--- src/rtl/pa_idu_gpr_pkg.sv ---
// Shared constants for the IDU GPR read side: per-register busy encodings,
// reader FSM states and the GPR data width.
package pa_idu_gpr_pkg;

  localparam int unsigned GPR_DW = 32;

  localparam logic [2:0] IDLE      = 3'b000;
  localparam logic [2:0] BUSY1     = 3'b001;
  localparam logic [2:0] BUSY_LSU1 = 3'b010;
  localparam logic [2:0] BUSY_DIV1 = 3'b011;
  localparam logic [2:0] BUSY2     = 3'b100;
  localparam logic [2:0] BUSY_LSU2 = 3'b110;
  localparam logic [2:0] BUSY_DIV2 = 3'b111;

  localparam logic [1:0] S_IDLE = 2'd0;
  localparam logic [1:0] S_WAIT = 2'd1;
  localparam logic [1:0] S_VLD  = 2'd2;

endpackage

--- src/rtl/pa_idu_gpr_src_sel.sv ---
// Combinational source selector: picks one register's busy state, forward strobes
// and bypassed data, and decides whether the operand can be taken this cycle.
module pa_idu_gpr_src_sel
  import pa_idu_gpr_pkg::*;
#(
  parameter int unsigned NREG = 32,
  parameter int unsigned IDXW = 5
) (
  input  logic [IDXW-1:0]        idx_i,
  input  logic                   en_i,
  input  logic [NREG*3-1:0]      busy_flat_i,
  input  logic [NREG*GPR_DW-1:0] dout_flat_i,
  input  logic [NREG-1:0]        fwd_en0_i,
  input  logic [NREG-1:0]        fwd_en1_i,
  input  logic [NREG-1:0]        fwd_en2_i,
  output logic                   src_ready_o,
  output logic [GPR_DW-1:0]      src_data_o
);

  logic [2:0]        busy;
  logic [GPR_DW-1:0] dout;
  logic              f0, f1, f2;
  logic              hit;
  logic              zero_src;
  logic              busy_ready;

  always_comb begin
    busy = IDLE;
    dout = '0;
    f0   = 1'b0;
    f1   = 1'b0;
    f2   = 1'b0;
    hit  = 1'b0;
    for (int unsigned i = 0; i < NREG; i++) begin
      if (idx_i == IDXW'(i)) begin
        busy = busy_flat_i[i*3 +: 3];
        dout = dout_flat_i[i*GPR_DW +: GPR_DW];
        f0   = fwd_en0_i[i];
        f1   = fwd_en1_i[i];
        f2   = fwd_en2_i[i];
        hit  = 1'b1;
      end
    end
  end

  // Indices beyond NREG (RV32E) behave like x0 so the reader never deadlocks.
  assign zero_src = !en_i || (idx_i == '0) || !hit;

  always_comb begin
    case (busy)
      IDLE:      busy_ready = 1'b1;
      BUSY1:     busy_ready = f0 | f1 | f2;
      BUSY_LSU1: busy_ready = f1 | f2;
      BUSY_DIV1: busy_ready = f0 | f2;
      default:   busy_ready = 1'b0;
    endcase
  end

  assign src_ready_o = zero_src | busy_ready;
  assign src_data_o  = zero_src ? '0 : dout;

endmodule

--- src/rtl/pa_idu_gpr_rd.sv ---
// IDU GPR read side: holds one decoded instruction until both sources are
// hazard-free, then hands the operands to EX1. Optional PA_IDU_GPR_RD_STALL_CNT_EN.
module pa_idu_gpr_rd
  import pa_idu_gpr_pkg::*;
#(
  parameter int unsigned NREG = 32,
  parameter int unsigned IDXW = 5
) (
  input  logic                   forever_cpuclk,
  input  logic                   cpurst,
  input  logic                   rtu_idu_flush_fe,
  input  logic                   id_rd_vld,
  output logic                   id_rd_rdy,
  input  logic                   id_rs1_en,
  input  logic                   id_rs2_en,
  input  logic [IDXW-1:0]        id_rs1_idx,
  input  logic [IDXW-1:0]        id_rs2_idx,
  input  logic [NREG*3-1:0]      gpr_busy_st_flat,
  input  logic [NREG*GPR_DW-1:0] gpr_dout_flat,
  input  logic [NREG-1:0]        fwd_en0_x,
  input  logic [NREG-1:0]        fwd_en1_x,
  input  logic [NREG-1:0]        fwd_en2_x,
  output logic                   ex_opnd_vld,
  input  logic                   ex_opnd_rdy,
  output logic [GPR_DW-1:0]      ex_rs1_data,
  output logic [GPR_DW-1:0]      ex_rs2_data,
  output logic                   idu_rd_stall
`ifdef PA_IDU_GPR_RD_STALL_CNT_EN
  ,
  output logic [31:0]            idu_rd_stall_cnt
`endif
);

  logic [1:0]        state_q, state_d;
  logic              rs1_cap_q, rs1_cap_d, rs2_cap_q, rs2_cap_d;
  logic              rs1_en_q, rs1_en_d, rs2_en_q, rs2_en_d;
  logic [IDXW-1:0]   rs1_idx_q, rs1_idx_d, rs2_idx_q, rs2_idx_d;
  logic [GPR_DW-1:0] rs1_data_q, rs1_data_d, rs2_data_q, rs2_data_d;

  logic              accept;
  logic              sel1_en, sel2_en;
  logic [IDXW-1:0]   sel1_idx, sel2_idx;
  logic              rs1_ready, rs2_ready;
  logic [GPR_DW-1:0] rs1_sel_data, rs2_sel_data;

  assign id_rd_rdy = (state_q == S_IDLE) || ((state_q == S_VLD) && ex_opnd_rdy);
  assign accept    = id_rd_vld && id_rd_rdy && !rtu_idu_flush_fe;

  // Selectors look at the incoming instruction on accept, otherwise at the held one.
  assign sel1_en  = accept ? id_rs1_en  : rs1_en_q;
  assign sel2_en  = accept ? id_rs2_en  : rs2_en_q;
  assign sel1_idx = accept ? id_rs1_idx : rs1_idx_q;
  assign sel2_idx = accept ? id_rs2_idx : rs2_idx_q;

  pa_idu_gpr_src_sel #(
    .NREG (NREG),
    .IDXW (IDXW)
  ) u_src1_sel (
    .idx_i       (sel1_idx),
    .en_i        (sel1_en),
    .busy_flat_i (gpr_busy_st_flat),
    .dout_flat_i (gpr_dout_flat),
    .fwd_en0_i   (fwd_en0_x),
    .fwd_en1_i   (fwd_en1_x),
    .fwd_en2_i   (fwd_en2_x),
    .src_ready_o (rs1_ready),
    .src_data_o  (rs1_sel_data)
  );

  pa_idu_gpr_src_sel #(
    .NREG (NREG),
    .IDXW (IDXW)
  ) u_src2_sel (
    .idx_i       (sel2_idx),
    .en_i        (sel2_en),
    .busy_flat_i (gpr_busy_st_flat),
    .dout_flat_i (gpr_dout_flat),
    .fwd_en0_i   (fwd_en0_x),
    .fwd_en1_i   (fwd_en1_x),
    .fwd_en2_i   (fwd_en2_x),
    .src_ready_o (rs2_ready),
    .src_data_o  (rs2_sel_data)
  );

  always_comb begin
    state_d    = state_q;
    rs1_cap_d  = rs1_cap_q;
    rs2_cap_d  = rs2_cap_q;
    rs1_en_d   = rs1_en_q;
    rs2_en_d   = rs2_en_q;
    rs1_idx_d  = rs1_idx_q;
    rs2_idx_d  = rs2_idx_q;
    rs1_data_d = rs1_data_q;
    rs2_data_d = rs2_data_q;

    if (rtu_idu_flush_fe) begin
      state_d   = S_IDLE;
      rs1_cap_d = 1'b0;
      rs2_cap_d = 1'b0;
    end else if (accept) begin
      rs1_en_d  = id_rs1_en;
      rs2_en_d  = id_rs2_en;
      rs1_idx_d = id_rs1_idx;
      rs2_idx_d = id_rs2_idx;
      rs1_cap_d = rs1_ready;
      rs2_cap_d = rs2_ready;
      if (rs1_ready) rs1_data_d = rs1_sel_data;
      if (rs2_ready) rs2_data_d = rs2_sel_data;
      state_d = (rs1_ready && rs2_ready) ? S_VLD : S_WAIT;
    end else begin
      case (state_q)
        S_WAIT: begin
          // Captured operands are frozen; only pending ones may still load.
          if (!rs1_cap_q && rs1_ready) begin
            rs1_cap_d  = 1'b1;
            rs1_data_d = rs1_sel_data;
          end
          if (!rs2_cap_q && rs2_ready) begin
            rs2_cap_d  = 1'b1;
            rs2_data_d = rs2_sel_data;
          end
          if (rs1_cap_d && rs2_cap_d) state_d = S_VLD;
        end
        S_VLD: begin
          if (ex_opnd_rdy) begin
            state_d   = S_IDLE;
            rs1_cap_d = 1'b0;
            rs2_cap_d = 1'b0;
          end
        end
        default: ;
      endcase
    end
  end

  always_ff @(posedge forever_cpuclk or posedge cpurst) begin
    if (cpurst) begin
      state_q    <= S_IDLE;
      rs1_cap_q  <= 1'b0;
      rs2_cap_q  <= 1'b0;
      rs1_en_q   <= 1'b0;
      rs2_en_q   <= 1'b0;
      rs1_idx_q  <= '0;
      rs2_idx_q  <= '0;
      rs1_data_q <= '0;
      rs2_data_q <= '0;
    end else begin
      state_q    <= state_d;
      rs1_cap_q  <= rs1_cap_d;
      rs2_cap_q  <= rs2_cap_d;
      rs1_en_q   <= rs1_en_d;
      rs2_en_q   <= rs2_en_d;
      rs1_idx_q  <= rs1_idx_d;
      rs2_idx_q  <= rs2_idx_d;
      rs1_data_q <= rs1_data_d;
      rs2_data_q <= rs2_data_d;
    end
  end

  assign ex_opnd_vld  = (state_q == S_VLD);
  assign ex_rs1_data  = rs1_data_q;
  assign ex_rs2_data  = rs2_data_q;
  assign idu_rd_stall = (state_q == S_WAIT);

`ifdef PA_IDU_GPR_RD_STALL_CNT_EN
  logic [31:0] stall_cnt_q;

  // Saturating; survives flush so it measures total hazard time since reset.
  always_ff @(posedge forever_cpuclk or posedge cpurst) begin
    if (cpurst) begin
      stall_cnt_q <= '0;
    end else if (idu_rd_stall && (stall_cnt_q != 32'hFFFF_FFFF)) begin
      stall_cnt_q <= stall_cnt_q + 32'd1;
    end
  end

  assign idu_rd_stall_cnt = stall_cnt_q;
`endif

endmodule

--- config.mk ---
export PLATFORM = ihp-sg13g2
export DESIGN_NAME = pa_idu_gpr_rd
export DESIGN_NICKNAME = d
export VERILOG_FILES = /design/src/rtl/pa_idu_gpr_pkg.sv /design/src/rtl/pa_idu_gpr_src_sel.sv /design/src/rtl/pa_idu_gpr_rd.sv
export SDC_FILE = /design/constraint.sdc
export NUM_CORES = 2
export LEC_CHECK = 0
export BUFFER_PORTS_ARGS = -buffer_cell sg13g2_buf_2
export CORE_AREA = 18 18 429 432
export DETAILED_ROUTE_END_ITERATION = 7
export DIE_AREA = 0 0 447 450
export PLACE_DENSITY = 0.38
export SLEW_MARGIN = 20
export SYNTH_ARGS = -nofsm -noshare
export SYNTH_HDL_FRONTEND = slang
export SYNTH_SLANG_ARGS = --single-unit
--- constraint.sdc ---
create_clock -name forever_cpuclk -period 4 [get_ports forever_cpuclk]
set_clock_uncertainty 0.15 [all_clocks]
set_input_delay 0.8 -clock forever_cpuclk [delete_from_list [all_inputs] [get_ports forever_cpuclk]]
set_output_delay 0.8 -clock forever_cpuclk [all_outputs]
set_load 0.1 [all_outputs]
==> results.tsv <==
metric	value	unit
cp-start-kind	input pin	
top_layer_used	Metal5	
yosys-top-cells-count	a22oi_1, nand4_1, buf_1	
die-height	450	µm
initial_utilization	18.2	%
nNetsFinal	5205	
firstDrtPassIters	5	
finalHoldViolCount	0	
synthDistinctLibCells	34	
rsz0062_at_grt	no	
area_growth	40.2	%
hold_class	reg -> reg	
synth_xor_area_share	0	%
num_vias	37256	
fin_crit	3.87	ns
clk_latency	0.25	ns
r2r_start	state_q[1]	
grt_max_degree	17	
ys.flop_type	dfrbpq_1	
drt_iter0_drc	6287	
worstPathRequired	3.99	ns
cpLargestDelayFamily	simple AND/OR/NAND/NOR gates	
clockBufferDepth	2	
reg2reg_to	ex_rs1_data[21]	
holdBufCountCts	0	
arrival	3.86	ns
dpl.hpwl	307	mm
synthMuxAreaShare	6.94	%
drc	0	
die_w	447	µm
detail_route.wl_per_cell	89.8	µm
synth_compound_area_share	44.0	%
clkSinkCount	80	
status	complete, but fails checks	
wl_metal3	158	mm
setup_ws	0.129	ns
overflow	0	
via_per_inst	9.36	
synth_cells	2550	
drv_fanout	1	
netlist_area	0.0307	mm²
place_ws	-0.210	ns
path_depth	15	
crit_chain	buf_2 > nor2b_2 > or4_1 > buf_1 > nor4_1 > or2_1 > a22oi_1 > nand4_1 > or4_1 > nand4_1 > and4_1 > a21oi_2 > nor2_2 > buf_2 > mux2_1	
leakage	7960	nW
cpPeakStageDelay	0.46	ns
synth-simple-area-share	23.1	%
fin_hold_ws	0.146	ns
io_pins	1300	
critical_path_buf_inv_count	3	
grt_pass1_vias	34477	
peakVddDrop	0.00429	V
synthMostInstantiatedCell	a22oi_1	
syn_avg_cell_area	12.0	µm²
yosysSeqAreaShare	12.8	%
clk_pin_slew_worst_paths	0.03	ns
yosysTopAreaCellShare	42.8	%
synth_comb_area_leader	compound AO/OA/AOI/OAI gates	
violations	fanout limit	
ant_nets	0	
setup_viol	0	
grt_pass1_wl	440	mm
tap_cells	0	
finish.instance_area	0.0431	mm²
reg2reg_depth	14	
tightest_slew	0.594	ns
synth_nets	3783	
dieArea	0.201	mm²
gp_congestion	0.741	
crit_path_end_kind	flop	
metal2_length	134	mm
crit_fanout	8	
route.metal4.wl	51.4	mm
placed_cell_area	0.0422	mm²
yosys-top-cells-area	a22oi_1, dfrbpq_1, nand4_1, mux2_1, buf_1	
htreeDepth	4	
drv_cap	0	
wl	358	mm
setup.worst_path.class	in -> reg	
min_period_over_period	96.8	%
fin_util	25.5	%
p_per_area	196	mW/mm²
ys_chip_area	0.0307	mm²
synth_area_leader_cell	a22oi_1	
layout-drive-gt1-share	34.8	%
ys_warn_count	1	
reg2reg_slack	0.38	ns
max_freq	258	MHz
port_buffers	1299	
clock-root-buffer	buf_16	
synth_seq_cells	80	
coreArea	0.169	mm²
critPathLaunch	ex_opnd_rdy	
cp-endpoint	ex_rs1_data[21]	
maxSlewHeadroom	76.3	%
slew_violations	0	
slowest_stage	nor2_2	
grtUsageTotal	21.9	%
antenna_found_initial	24	
numCtsBuffers	17	
finalSetupTns	0	ns
cts_tree	done	
row_count	109	
per-stage QoR:
| step | power, W | instances |
|---|---|---|
| after CTS | 0.00819 | 3970 |
| final | 0.00843 | 3982 |
| after global placement | 0.00724 | 3952 |
| after detailed placement | 0.00720 | 3953 |
| after global routing | 0.00862 | 3982 |
| after floorplan | 0.00482 | 2550 |
kinds of logic (layout without fill, tap and decap cells):
kind of cell | count (synthesis) | in the layout
simple gates | 711 | 711
compound gates | 1246 | 1246
other cells | 0 | 12
flops | 80 | 80
mux | 117 | 117
buf+inv | 396 | 1816
routing by layer:
metal / up-vias / track usage, %
Metal5: - / 1.94
Metal4: 970 / 6.70
Metal3: 4679 / 36.2
Metal2: 17869 / 44.0
Metal1: 13738 / -
worst min path at each step:
stage / startpoint / end / slack, ns / cells after the start
3_5_place_dp: rs2_cap_q / rs2_cap_q / 0.13 / 2
5_1_grt: rs2_cap_q / rs2_cap_q / 0.16 / 2
4_1_cts: rs2_cap_q / rs2_cap_q / 0.14 / 2
3_3_place_gp: rs1_cap_q / rs1_cap_q / 0.14 / 2
2_1_floorplan: rs1_cap_q / rs1_cap_q / 0.11 / 2
6_report: rs2_cap_q / rs2_cap_q / 0.15 / 2
flip-flops by register name, indices dropped and copies added (netlist names):
| signal | flops |
|---|---|
| rs2_idx_q | 5 |
| ex_rs1_data | 32 |
| rs2_cap_q | 1 |
| rs1_idx_q | 5 |
| rs2_en_q | 1 |
| rs1_en_q | 1 |
| state_q | 2 |
| rs1_cap_q | 1 |
| ex_rs2_data | 32 |
worst register-to-register path, stage delays in order (launching register included):
cell,delay [ns]
dfrbpq_1,0.27
nor2b_2,0.18
or4_1,0.21
buf_1,0.22
nor4_1,0.09
or2_1,0.32
a22oi_1,0.15
nand4_1,0.23
or4_1,0.30
nand4_1,0.12
and4_1,0.19
a21oi_2,0.07
nor2_2,0.46
buf_2,0.34
mux2_1,0.20
cells in the final DEF, fill, tap and decap left out, drive strengths merged:
cell       instances
a21o               4
a21oi              9
a221oi             5
a22oi           1210
and2               4
and4               4
antennanp         12
buf             1799
dfrbpq            80
inv               17
mux2             117
nand2             17
nand2b            22
nand3             11
nand3b            11
nand4            300
nor2             131
nor2b              4
nor3              67
nor4             106
o21ai             18
or2               26
or3                5
or4                3
power by group:
group          total [W]  switching [W]  internal [W]
sequential       0.00163       0.000165       0.00146
combinational    0.00582        0.00400       0.00181
clock           0.000989       0.000367      0.000614
repair_timing:
item,CTS,global route
resized for setup,0,4
setup endpoints to repair,0,24
setup buffers,0,0
final cells by class:
cell class	instances	area, µm²
Antenna cell	12	65.3
Clock buffer	17	771
Fill cell	12589	126000
Inverter	17	98.0
Multi-Input combinational cell	2074	22800
Sequential cell	80	3920
Timing Repair Buffer	1782	15400
Note: power is estimated with default switching activity, not from simulation.
